===== config.mk =====
export PLATFORM = ihp-sg13g2
export DESIGN_NAME = sample_match_filter
export DESIGN_NICKNAME = d
export VERILOG_FILES = /design/src/rtl/sample_match_filter.sv
export SDC_FILE = /design/constraint.sdc
export NUM_CORES = 1
export LEC_CHECK = 0
export BUFFER_PORTS_ARGS = -buffer_cell sg13g2_buf_2
export CAP_MARGIN = 10
export CORE_MARGIN = 18
export CORE_UTILIZATION = 54
export DETAILED_ROUTE_END_ITERATION = 8
export GPL_TIMING_DRIVEN = 0
export MAX_ROUTING_LAYER = Metal4
export PLACE_DENSITY = 0.81
export SYNTH_ARGS = -nofsm -noshare
export SYNTH_HDL_FRONTEND = slang
export SYNTH_SLANG_ARGS = --single-unit

===== constraint.sdc =====
create_clock -name clk -period 1.4 [get_ports clk]
set_input_delay 0.14 -clock clk [delete_from_list [all_inputs] [get_ports clk]]
set_output_delay 0.14 -clock clk [all_outputs]
set_load 0.03 [all_outputs]

===== src/rtl/sample_match_filter.sv =====
// Key-set sample screen: matching samples go to a 16-entry FWFT FIFO.
// Saturating match/miss statistics track every accepted sample.
module sample_match_filter #(
  parameter int DATA_W = 8,
  parameter int DEPTH  = 16,
  parameter int ADDR_W = 4,
  parameter int CNT_W  = 16
) (
  input  logic              clk,
  input  logic              rst_n,
  input  logic [DATA_W-1:0] in_data,
  input  logic              in_valid,
  output logic              in_ready,
  input  logic [DATA_W-1:0] key0,
  input  logic [DATA_W-1:0] key1,
  input  logic [DATA_W-1:0] key2,
  input  logic [2:0]        key_en,
  output logic [DATA_W-1:0] out_data,
  output logic              out_valid,
  input  logic              out_ready,
  input  logic              cnt_clr,
  output logic [CNT_W-1:0]  match_cnt,
  output logic [CNT_W-1:0]  miss_cnt,
  output logic [ADDR_W:0]   level
);

  localparam logic [ADDR_W:0] FULL = (ADDR_W+1)'(DEPTH);
  localparam logic [CNT_W-1:0] CMAX = '1;

  logic [DATA_W-1:0] mem [DEPTH];
  logic [ADDR_W-1:0] rd_ptr;
  logic [ADDR_W-1:0] wr_ptr;
  logic              hit;
  logic              accept;
  logic              push;
  logic              pop;

  assign in_ready  = (level != FULL);
  assign out_valid = (level != '0);
  assign out_data  = mem[rd_ptr];

  assign hit = (key_en[0] && in_data == key0)
            || (key_en[1] && in_data == key1)
            || (key_en[2] && in_data == key2);

  assign accept = in_valid && in_ready;
  assign push   = accept && hit;
  assign pop    = out_valid && out_ready;

  // Storage is deliberately left out of reset.
  always_ff @(posedge clk) begin
    if (push) mem[wr_ptr] <= in_data;
  end

  always_ff @(posedge clk or negedge rst_n) begin
    if (!rst_n) begin
      rd_ptr <= '0;
      wr_ptr <= '0;
      level  <= '0;
    end else begin
      if (push) wr_ptr <= wr_ptr + 1'b1;
      if (pop)  rd_ptr <= rd_ptr + 1'b1;
      unique case (1'b1)
        (push && !pop): level <= level + 1'b1;
        (pop && !push): level <= level - 1'b1;
        default:        level <= level;
      endcase
    end
  end

  // Clear takes priority over a same-cycle increment.
  always_ff @(posedge clk or negedge rst_n) begin
    if (!rst_n) begin
      match_cnt <= '0;
      miss_cnt  <= '0;
    end else if (cnt_clr) begin
      match_cnt <= '0;
      miss_cnt  <= '0;
    end else if (accept) begin
      if (hit && match_cnt != CMAX)
        match_cnt <= match_cnt + 1'b1;
      if (!hit && miss_cnt != CMAX)
        miss_cnt <= miss_cnt + 1'b1;
    end
  end

endmodule


Word-level counts from Yosys, hierarchy flattened
Memory sizes are Yosys's and may differ from the RTL's.
Index checks and enable logic that the tools add are counted.
- flip-flop bits (word level): 45
- bits in latches: 0
- bits in writable memories: 128
- ROM bits: 0
- input bits: 40
- logic and storage cells: 49
- memories: 1
- add/subtract/negate cells: 6
- $mul: 0
- div/mod/pow operators: 0
- magnitude comparators: 0
- equality and inequality tests: 6
- shift operators: 0
- multiplexer cells: 9
- bitwise operators: 0
- reduce and logical (&&, ||, !) cells: 22
- memory list (memory ; depth ; bits a word ; read ports ; clocked after memory_dff ; wr ports ; RTL line ; source):
    mem ; 16 ; 8 ; 1 ; 0 ; 1 ; 30 ; logic [DATA_W-1:0] mem [DEPTH];
- operator list (cell ; count):
    16-bit two-way mux ; 6
    16-bit by 1-bit adder with 16-bit output, second input constant ; 2
    16-bit inequality test, second input constant ; 2
    8-bit equality test ; 3
    1-bit logical AND ; 10
    5-bit one-hot mux with 2 select lines ; 1
    4-bit by 1-bit adder with 4-bit output, second input constant ; 2
    2-bit nonzero test ; 4
    5-bit by 1-bit adder with 5-bit output, second input constant ; 1
    5-bit inequality test, second input constant ; 1
    5-bit nonzero test ; 1
    5-bit by 1-bit subtractor with 5-bit output, second input constant ; 1
    2-bit AND reduction ; 2
    1-bit zero test ; 3
    1-bit logical OR ; 2
    1-bit two-way mux ; 2

Longest topological paths before layout
Gate-level depths: netlist of run 1.
- depth in word-level cells: 9
- mapped depth: 10
- depth with buffers taken out: 6

Least setup slack after synthesis of run 1
OpenSTA, ideal clock, no wires.
- path kind: register to register
- from: register level[0]
- to: memory mem[14][7]
- setup time: 0.122 ns
- arrival: 1.479 ns
- required time: 1.278 ns
- slack: -0.201 ns
- cell stages (with the launch flop): 11
- buffers on the path: 4
- clock period less this slack: 1.601 ns
- path through: dfrbpq_1 buf_16 nor4_2 a21o_2 buf_8 nor4_2 nor3_2 buf_8 or3_1 buf_8 mux2_1
- longest elaborated chain between the ends: 5
- RTL lines (what ; RTL line ; source):
    start, declared ; 24 ; output logic [ADDR_W:0] level
    start signal, assigned ; 64 ; (push && !pop): level <= level + 1'b1;
    start signal, assigned ; 65 ; (pop && !push): level <= level - 1'b1;
    start signal, assigned ; 66 ; default: level <= level;
    5-bit inequality test ; 38 ; assign in_ready = (level != FULL);
    1-bit logical AND ; 46 ; assign accept = in_valid && in_ready;
    1-bit logical AND ; 47 ; assign push = accept && hit;
    1-bit two-way mux ; 52 ; if (push) mem[wr_ptr] <= in_data;
    1-bit two-way mux (not written as such) ; 52 ;
    end, declared ; 30 ;
No other way between the ends.

Worst setup path in the final report of run 1
- from: register level[2]
- to: memory mem[12][0]
Same word-level chain as after synthesis.

==> results of run 1 <==
==> routing by layer <==
layer | track usage (%) | routed length [um]
Metal2 | 26.3 | 18000
Metal3 | 17.1 | 15200
Metal4 | 0.491 | 1510
Metal5 | - | 0
==> kinds of logic after synthesis <==
kind of cell / after synthesis / share of synthesized area, %
AOI/OAI and AO/OA: 38 / 2.26
DFF: 173 / 52.6
buffers and inverters: 83 / 5.86
xor gates and xnor gates: 35 / 3.15
and+or+nand+nor: 163 / 10.3
other: 1 / 0.0450
muxes: 185 / 25.8
==> stage by stage <==
stage	TNS [ps]	setup WS, ps	utilization [%]	total power, mW	area (um^2)
floorplan	-12460	-136	-	9.09	17200
global placement	-50000	-362	61.1	9.51	17900
detailed placement	-113910	-1090	62.2	9.64	18200
CTS	-43280	-339	72.1	15.1	21100
global route	-45030	-340	72.7	15.6	21300
finish	-32330	-267	72.7	15.2	21300
==> sequential cells by signal, summed over array words and instances (netlist names) <==
register,count
mem,128
match_cnt,16
miss_cnt,16
level,5
rd_ptr,4
wr_ptr,4
==> power by group through the flow <==
| stage | Sequential [mW] | Combinational, mW | Clock [mW] |
|---|---|---|---|
| 6_report | 7.07 | 3.08 | 5.07 |
| 5_1_grt | 7.08 | 3.19 | 5.31 |
| 4_1_cts | 7.09 | 2.95 | 5.07 |
| 3_5_place_dp | 7.09 | 2.55 | 0 |
| 3_3_place_gp | 7.08 | 2.43 | 0 |
| 2_1_floorplan | 7.13 | 1.95 | 0 |
==> how the worst max path moves through the flow <==
| stage | startpoint | to | slack, ps | cells past startpoint |
|---|---|---|---|---|
| 4_1_cts | level[0]$_DFFE_PN0P_ | mem[7][0]$_DFFE_PP_ | -340 | 14 |
| 6_report | level[2]$_DFFE_PN0P_ | mem[12][0]$_DFFE_PP_ | -270 | 12 |
| 2_1_floorplan | level[1]$_DFFE_PN0P_ | mem[14][7]$_DFFE_PP_ | -140 | 10 |
| 3_3_place_gp | level[1]$_DFFE_PN0P_ | mem[13][6]$_DFFE_PP_ | -360 | 10 |
| 5_1_grt | level[2]$_DFFE_PN0P_ | mem[12][0]$_DFFE_PP_ | -340 | 12 |
| 3_5_place_dp | level[1]$_DFFE_PN0P_ | match_cnt[1]$_DFFE_PN0P_ | -1090 | 13 |
==> worst max-delay path, cell delays in order (launching register included) <==
cell	delay, ps
dfrbpq_2	210
nor4_2	60
a21o_2	190
buf_8	100
nor4_2	120
nor3_2	90
buf_2	100
buf_8	80
buf_16	70
buf_1	70
nor4_2	120
buf_8	140
mux2_1	180
==> cell type report <==
| class | instances | share of cell area (%) |
|---|---|---|
| plain buffers | 59 | 4.70 |
| repair buffers | 185 | 11.1 |
| clock inverters | 13 | 0.332 |
| inverters | 17 | 0.443 |
| clock buffers | 50 | 7.09 |
| multi-input cells | 421 | 32.2 |
| tie cells | 128 | 4.36 |
| flip-flops and latches | 173 | 39.9 |
==> synthesized netlist by cell type (all sizes together) <==
master	number
xor2	2
a21oi	16
buf	66
o21ai	17
nand4	11
tiehi	1
xnor2	33
nand2	19
mux4	40
nand3	16
mux2	145
nor3	24
and4	5
a22oi	2
a221oi	2
and3	2
or3	20
and2	3
nor2b	15
nor4	9
nor2	25
dfrbpq	173
inv	17
or2	4
or4	5
nand3b	2
a21o	1
nand2b	3
==> timing repair <==
action,4_1_cts,5_1_grt
resized for setup,122,22
hold buffers,9,0
endpoints found under the setup margin,178,182
hold endpoints to repair,17,0
setup buffers,40,23
pin swaps,38,18
==> layout by cell type (no fill, tap or decap), types with 4 or more instances in the layout <==
cell type,n
a21oi_1,13
nor3_2,18
nor2b_1,14
nand2_1,15
and4_1,5
buf_2,81
tiehi,128
o21ai_1,17
nor4_2,7
nand4_1,11
nor2_1,22
buf_16,34
buf_4,14
inv_1,29
buf_1,88
or3_1,20
nand3_1,16
nand2_2,4
xnor2_1,33
mux4_1,40
dfrbpq_1,160
or4_1,5
mux2_1,145
dlygate4sd3_1,9
buf_8,68
or2_1,4
dfrbpq_2,13
nor3_1,6
==> flow_summary_export.csv, run 1 <==
group,metric,value,unit
sta,maxSlewHeadroom,87.8,%
run,maxCapViolCount,0,
final_layout,seqCellArea,8500,um^2
sta,maxSlewViolCount,0,
critical_path,cp_max_fo,8,
sta,skew,7.30,ps
floorplan,die_y,209,um
yosys,ys_types,35,
placement,hpwl,23300,um
final_layout,diodes,0,
sta,max_freq,600,MHz
yosys,synth_top_area_share,52.6,%
floorplan,core_area,29300,um^2
power,p_leak,701,nW
worst_hold_path,hold_class,"in -> reg",
route,num_vias,6612,
power,peakVddDrop,6.75,mV
floorplan,start_util,55.0,%
power,p_sw,2.85,mW
worst_hold_path,worstHoldStart,"cnt_clr",
sta,finalSetupViolations,163,
critical_path,required,1650,ps
final_layout,final.fill_count,1094,
final_layout,nets,1074,
cts,clock_sinks,173,
yosys,yosysWarnings,1,
run_status,violations,"max-fanout violations, negative setup slack",
route,finalWirelength,34700,um
route,dr.pass1.iters,4,
route,drt-initial-drc-count,347,
sta,worst_pin_slew,306,ps
power,power_density,714,nW/um^2
final_layout,stdcell_count,1046,
cts,clkLatencyLatePin,370,ps
power,p_clk_share,33.3,%
placement,placed_cells,928,
cts,path_clk_slew,30,ps
floorplan,n_tap_cell,0,
sta,hold_viol_final,0,
route,ant_nets,0,
global_routing,grt_pass1_wl,51800,um
floorplan,dieWidth,209,um
global_routing,grt_pass1_vias,6932,
yosys,syn_area_per_cell,23.8,um^2
sta,post-route-min-period,1670,ps
yosys,synth_area_leaders,"dfrbpq_1 53%, mux2_1 16%, mux4_1 9.5%",
cts,cts_buffers,49,
critical_path,path_class,"reg -> reg",
yosys,syn_area,16100,um^2
power,combPwrFrac,20.2,%
worst_hold_path,min_to,"miss_cnt[8]$_DFFE_PN0P_",
sta,rsz0062_at_grt,"true",
critical_path,r2r_start,"level[2]$_DFFE_PN0P_",
yosys,ys_ff_latch,173,
power,intPower,12.4,mW
power,seqPwrFrac,46.4,%
cts,clk_path_buf_depth,3,
sta,finalCritPeriodShare,119,%
floorplan,rows,45,
power,sw_frac_of_total,18.7,%
final_layout,area_growth,32.3,%
floorplan,ios,87,
global_routing,grt.overflow.total,0,
sta,hold_ws,47.1,ps
floorplan,dieArea,43600,um^2
sta,fanout_violations,1,
worst_hold_path,hold_path_depth,3,
critical_path,worst-r2r-setup-slack,-270,ps
cts,cts_max_level,5,
yosys,seq_area_frac_synth,52.6,%
critical_path,cp-start-kind,"register",
sta,setup_ws,-267,ps
route,wl_per_cell,33.2,um
global_routing,grt_max_degree,17,
critical_path,r2r-end,"mem[12][0]$_DFFE_PP_",
critical_path,r2r_cells,12,
cts,clockRootBuffer,"buf_8",
final_layout,drive_above_1_share,23.7,%
yosys,postSynthCellCount,678,
run_status,status,"finished, violations left",
critical_path,arrival,1910,ps
route,drc,0,
placement,portBuffers,77,
placement,place.gp.congestion,0.709,
final_layout,multiInputGateArea,6860,um^2
critical_path,endpoint_kind,"register",
cts,cts_tree,"built",
global_routing,antenna_found_initial,0,
global_routing,grt_usage,14.9,%
route,viasPerCell,6.32,
yosys,synth_top_area_cell,"dfrbpq_1",
No activity file was read; power rests on OpenSTA's default activity.
==> run 2: changes to the inputs <==
--- a/config.mk
+++ b/config.mk
@@ -8,11 +8,12 @@
 export BUFFER_PORTS_ARGS = -buffer_cell sg13g2_buf_2
 export CAP_MARGIN = 10
 export CORE_MARGIN = 18
-export CORE_UTILIZATION = 54
+export CORE_UTILIZATION = 55
+export CTS_BUF_LIST = sg13g2_buf_4
 export DETAILED_ROUTE_END_ITERATION = 8
 export GPL_TIMING_DRIVEN = 0
 export MAX_ROUTING_LAYER = Metal4
-export PLACE_DENSITY = 0.81
+export PLACE_DENSITY = 0.82
 export SYNTH_ARGS = -nofsm -noshare
 export SYNTH_HDL_FRONTEND = slang
 export SYNTH_SLANG_ARGS = --single-unit
==> flow_summary_export.csv, run 2 (same netlist as run 1, synthesis figures left out) <==
group,metric,value,unit
cts,cts_max_level,5,
sta,fanout_violations,1,
final_layout,final_area,20500,um^2
global_routing,grt_pass1_wl,49400,um
cts,cts_tree,"built",
floorplan,dieWidth,207,um
cts,clk_path_buf_depth,3,
sta,maxSlewViolCount,0,
final_layout,largest_registers,"mem x128, match_cnt x16, miss_cnt x16",
global_routing,grt_usage,14.2,%
critical_path,cp_max_fo,8,
global_routing,grt_max_degree,17,
floorplan,rows,45,
run,maxCapViolCount,0,
sta,post-route-min-period,1700,ps
power,power_density,620,nW/um^2
global_routing,grt_pass1_vias,6725,
final_layout,multiInputGateArea,6870,um^2
critical_path,endpoint_kind,"register",
floorplan,ios,87,
route,drc,0,
route,num_vias,6402,
placement,placed_cells,927,
sta,rsz0062_at_grt,"true",
power,p_leak,702,nW
sta,setup_ws,-295,ps
sta,skew,22.8,ps
global_routing,grt.overflow.total,0,
sta,finalSetupViolations,162,
route,viasPerCell,6.22,
run_status,status,"finished, violations left",
critical_path,path_class,"reg -> reg",
route,wl_per_cell,32.5,um
final_layout,diodes,0,
cts,clock_sinks,173,
power,peakVddDrop,6.31,mV
final_layout,area_growth,26.9,%
floorplan,n_tap_cell,0,
sta,hold_viol_final,0,
critical_path,required,1680,ps
placement,hpwl,23000,um
final_layout,drive_above_1_share,24.2,%
final_layout,final.fill_count,1180,
route,finalWirelength,33500,um
placement,placed_area,18200,um^2
cts,cts_buffers,49,
critical_path,cp_slowest_cell,"dfrbpq_2",
critical_path,crit_chain,"nor4_2, buf_1, a21o_2, buf_8, nor4_2, nor3_2, buf_2, buf_8, buf_16, nor4_2, buf_8, mux2_1",
critical_path,arrival,1970,ps
route,drt-initial-drc-count,325,
final_layout,nets,1058,
cts,path_clk_slew,40,ps
floorplan,dieArea,42900,um^2
floorplan,core_area,29100,um^2
sta,hold_ws,116,ps
floorplan,die_y,207,um
critical_path,slowest_delay,210,ps
sta,maxSlewHeadroom,88.0,%
critical_path,cp_num_buf_inv,6,
final_layout,seqCellArea,8500,um^2
worst_hold_path,hold_class,"in -> reg",
route,dr.pass1.iters,5,
run_status,violations,"max-fanout violations, negative setup slack",
final_layout,top_register,"mem",
sta,worst_pin_slew,301,ps
cts,clkLatencyLatePin,410,ps
final_layout,largest_register_ffs,128,
final_layout,stdcell_count,1029,
sta,finalCritPeriodShare,121,%
final_layout,final_common_cell,"dfrbpq_1",
sta,max_freq,590,MHz
route,ant_nets,0,
placement,place.gp.congestion,0.733,
floorplan,start_util,55.5,%
critical_path,cp_top_family,"buffers and inverters",
final_layout,final_cell_mix,"161 x dfrbpq_1, 145 x mux2_1, 128 x tiehi, 77 x buf_2, 72 x buf_1",
global_routing,antenna_found_initial,0,
cts,clockRootBuffer,"buf_4",
placement,portBuffers,77,
critical_path,cp-start-kind,"register",
run 2: cell types whose count changed in the layout (fill, tap and decap cells not counted), sizes merged:
cell / delta
buf: -15
dlygate4sd3: -2
run 2: worst min-delay path, cell delays in order:
cell and delay, ps:
buf_2 70, inv_1 40, nor3_1 50, a22oi_1 100, xnor2_1 70
run 2: power by group:
group | internal, mW | switching, mW | total [mW]
clock network | 1.31 | 1.28 | 2.59
logic | 1.97 | 1.09 | 3.07
registers | 6.93 | 0.103 | 7.03
run 2: what timing repair did:
action                                 in CTS  in global routing
hold buffers                                6                  1
gates resized for setup                   123                 26
setup buffers                              36                 17
pin swaps                                  40                 21
endpoints found under the hold margin      13                  1
setup endpoints to repair                 178                179
run 2: layer usage:
layer / wire, um / vias up / global-route usage, %
Metal1: - / 3192 / -
Metal2: 16900 / 3006 / 24.7
Metal3: 15200 / 204 / 16.8
Metal4: 1420 / 0 / 0.301
Metal5: 0 / - / -
run 2: layout make-up:
cell class	count	area share [%]
Inverter	17	0.452
Clock inverter	13	0.346
Sequential cell	173	41.5
Clock buffer	49	3.48
Tie cell	128	4.54
Buffer	56	4.70
Multi-Input combinational cell	421	33.6
Timing Repair Buffer	172	11.4
run 2: worst paths after layout:
check	start	end	slack [ps]	depth (start not counted)
setup / recovery	level[2]$_DFFE_PN0P_	mem[12][5]$_DFFE_PP_	-300	12
hold / removal	in_valid	level[3]$_DFFE_PN0P_	120	5
setup reg to reg	level[2]$_DFFE_PN0P_	mem[12][5]$_DFFE_PP_	-300	12
hold reg to reg	level[3]$_DFFE_PN0P_	level[3]$_DFFE_PN0P_	300	1
max in group asynchronous	rst_n	match_cnt[1]$_DFFE_PN0P_	910	3
min in group asynchronous	rst_n	rd_ptr[2]$_DFFE_PN0P_	140	2
run 2: stage by stage:
stage / worst slack [ps] / setup TNS [ps] / total power [mW] / utilization (%)
3_5_place_dp: -1060 / -103550 / 9.63 / 62.7
4_1_cts: -236 / -30250 / 12.6 / 69.9
5_1_grt: -372 / -40610 / 13.0 / 70.4
3_3_place_gp: -305 / -37320 / 9.50 / 61.6
6_report: -295 / -30140 / 12.7 / 70.4
2_1_floorplan: -136 / -12460 / 9.09 / -
==> run 3: changes to the inputs <==
--- a/config.mk
+++ b/config.mk
@@ -7,6 +7,7 @@
 export LEC_CHECK = 0
 export BUFFER_PORTS_ARGS = -buffer_cell sg13g2_buf_2
 export CAP_MARGIN = 10
+export CORE_ASPECT_RATIO = 1.2
 export CORE_MARGIN = 18
 export CORE_UTILIZATION = 55
 export CTS_BUF_LIST = sg13g2_buf_4
==> flow_summary_export.csv, run 3 (same netlist as run 1, synthesis figures left out) <==
group,metric,value,unit
final_layout,top_register,"mem",
global_routing,antenna_found_initial,0,
sta,post-route-min-period,1680,ps
route,drt-initial-drc-count,350,
critical_path,r2r_start,"level[1]$_DFFE_PN0P_",
sta,hold_viol_final,0,
final_layout,final_common_cell,"dfrbpq_1",
global_routing,grt_usage,14.0,%
route,num_vias,6399,
sta,finalSetupViolations,170,
final_layout,diodes,0,
route,finalWirelength,33200,um
sta,fanout_violations,1,
placement,portBuffers,77,
global_routing,grt_pass1_vias,6655,
critical_path,cp_top_family,"buffers and inverters",
sta,max_freq,595,MHz
floorplan,die_y,224,um
critical_path,slowest_delay,220,ps
critical_path,crit_chain,"nor4_2, a21o_2, buf_8, nor4_2, nor3_2, buf_2, buf_8, buf_16, nor4_2, buf_8, mux2_1",
cts,cts_max_level,5,
final_layout,final_cell_mix,"160 x dfrbpq_1, 145 x mux2_1, 128 x tiehi, 90 x buf_1, 78 x buf_2",
run,maxCapViolCount,0,
final_layout,drive_above_1_share,23.4,%
critical_path,cp_num_buf_inv,5,
route,drc,0,
critical_path,worstSetupEndpoint,"mem[12][1]$_DFFE_PP_",
power,peakVddDrop,6.31,mV
final_layout,area_growth,27.1,%
sta,finalCritPeriodShare,120,%
critical_path,worst-path-stages,11,
global_routing,grt_pass1_wl,49700,um
route,dr.pass1.iters,4,
route,wl_per_cell,31.7,um
floorplan,core_area,28900,um^2
critical_path,worst-r2r-setup-slack,-280,ps
critical_path,endpoint_kind,"register",
route,viasPerCell,6.11,
cts,clk_path_buf_depth,3,
floorplan,start_util,55.8,%
run_status,violations,"max-fanout violations, negative setup slack",
cts,clkLatencyLatePin,400,ps
critical_path,cp_slowest_cell,"dfrbpq_2",
critical_path,r2r_cells,11,
cts,path_clk_slew,50,ps
critical_path,crit_path_start,"level[1]$_DFFE_PN0P_",
route,ant_nets,0,
cts,cts_tree,"built",
final_layout,largest_registers,"mem x128, match_cnt x16, miss_cnt x16",
run_status,status,"finished, violations left",
sta,setup_ws,-281,ps
sta,maxSlewHeadroom,87.2,%
power,power_density,621,nW/um^2
placement,place.gp.congestion,0.682,
critical_path,cp_max_fo,8,
sta,maxSlewViolCount,0,
floorplan,dieWidth,192,um
final_layout,nets,1075,
final_layout,final_util,70.9,%
floorplan,ios,87,
sta,final.setup.tns,-33820,ps
global_routing,grt_max_degree,17,
floorplan,dieArea,43000,um^2
sta,skew,12.5,ps
placement,hpwl,23500,um
critical_path,path_class,"reg -> reg",
critical_path,required,1670,ps
critical_path,arrival,1950,ps
sta,rsz0062_at_grt,"true",
floorplan,n_tap_cell,0,
worst_hold_path,hold_class,"in -> reg",
final_layout,largest_register_ffs,128,
cts,clockRootBuffer,"buf_4",
cts,clock_sinks,173,
floorplan,rows,49,
critical_path,r2r-end,"mem[12][1]$_DFFE_PP_",
power,p_leak,690,nW
global_routing,grt.overflow.total,0,
cts,cts_buffers,49,
sta,worst_pin_slew,322,ps
critical_path,cp-start-kind,"register",
[run 3: cell types whose count changed in the layout (fill, tap and decap cells not counted), moves of 3 or more]
cell           change
a21oi_2            -5
buf_16             -3
dlygate4sd3_1      +3
buf_1             +18
buf_4              -3
a21oi_1            +5
[run 3: how the worst min path moves through the flow]
| stage | endpoint | start | cells past startpoint | slack, ps |
|---|---|---|---|---|
| 3_3_place_gp | level[3]$_DFFE_PN0P_ | level[3]$_DFFE_PN0P_ | 1 | 300 |
| 6_report | level[4]$_DFFE_PN0P_ | out_ready | 3 | 50 |
| 4_1_cts | match_cnt[11]$_DFFE_PN0P_ | cnt_clr | 3 | 10 |
| 5_1_grt | level[4]$_DFFE_PN0P_ | out_ready | 3 | 10 |
| 2_1_floorplan | level[3]$_DFFE_PN0P_ | rst_n | 0 | 240 |
| 3_5_place_dp | wr_ptr[3]$_DFFE_PN0P_ | wr_ptr[3]$_DFFE_PN0P_ | 1 | 300 |
[run 3: tightest hold or removal path: stages]
cell and delay [ps]:
buf_2 90, nor3_2 50, mux2_1 90
[run 3: final cells by class]
type                    instances  area [um^2]
flip-flops and latches        173         8500
fillers                      1172         8400
multi-input cells             421         6860
repair buffers                186         2320
plain buffers                  59          992
tie cells                     128          929
clock buffers                  49          711
inverters                      17         98.0
clock inverters                14         76.2
[run 3: repair_timing]
item	in CTS	in global routing
hold buffers	9	1
endpoints found under the hold margin	17	2
endpoints found under the setup margin	178	179
pin swaps	34	20
cloned	0	0
setup buffers	26	30
gates resized for setup	110	22
[run 3: report_power, final]
| group | switching, mW | internal (mW) |
|---|---|---|
| registers | 0.111 | 6.93 |
| clock network | 1.26 | 1.31 |
| logic | 1.07 | 2.04 |
[run 3: stage by stage]
| stage | instance area, um^2 | worst slack [ps] | cells | total power, mW | hold WS, ps |
|---|---|---|---|---|---|
| 2_1_floorplan | 17200 | -136 | 805 | 9.09 | 237 |
| 3_3_place_gp | 17900 | -345 | 882 | 9.50 | 303 |
| 3_5_place_dp | 18200 | -908 | 928 | 9.61 | 304 |
| 4_1_cts | 20200 | -278 | 1023 | 12.6 | 10.3 |
| 5_1_grt | 20500 | -362 | 1047 | 13.1 | 10.7 |
| 6_report | 20500 | -281 | 1047 | 12.7 | 46.2 |
[run 3: routing by layer]
metal	vias to the layer above	part of all wire, %	track usage [%]	routed length [um]
Metal1	3222	-	-	-
Metal2	2994	56	27.1	18500
Metal4	0	4.2	0.141	1380
Metal3	183	40	14.7	13300
Metal5	-	0	-	0
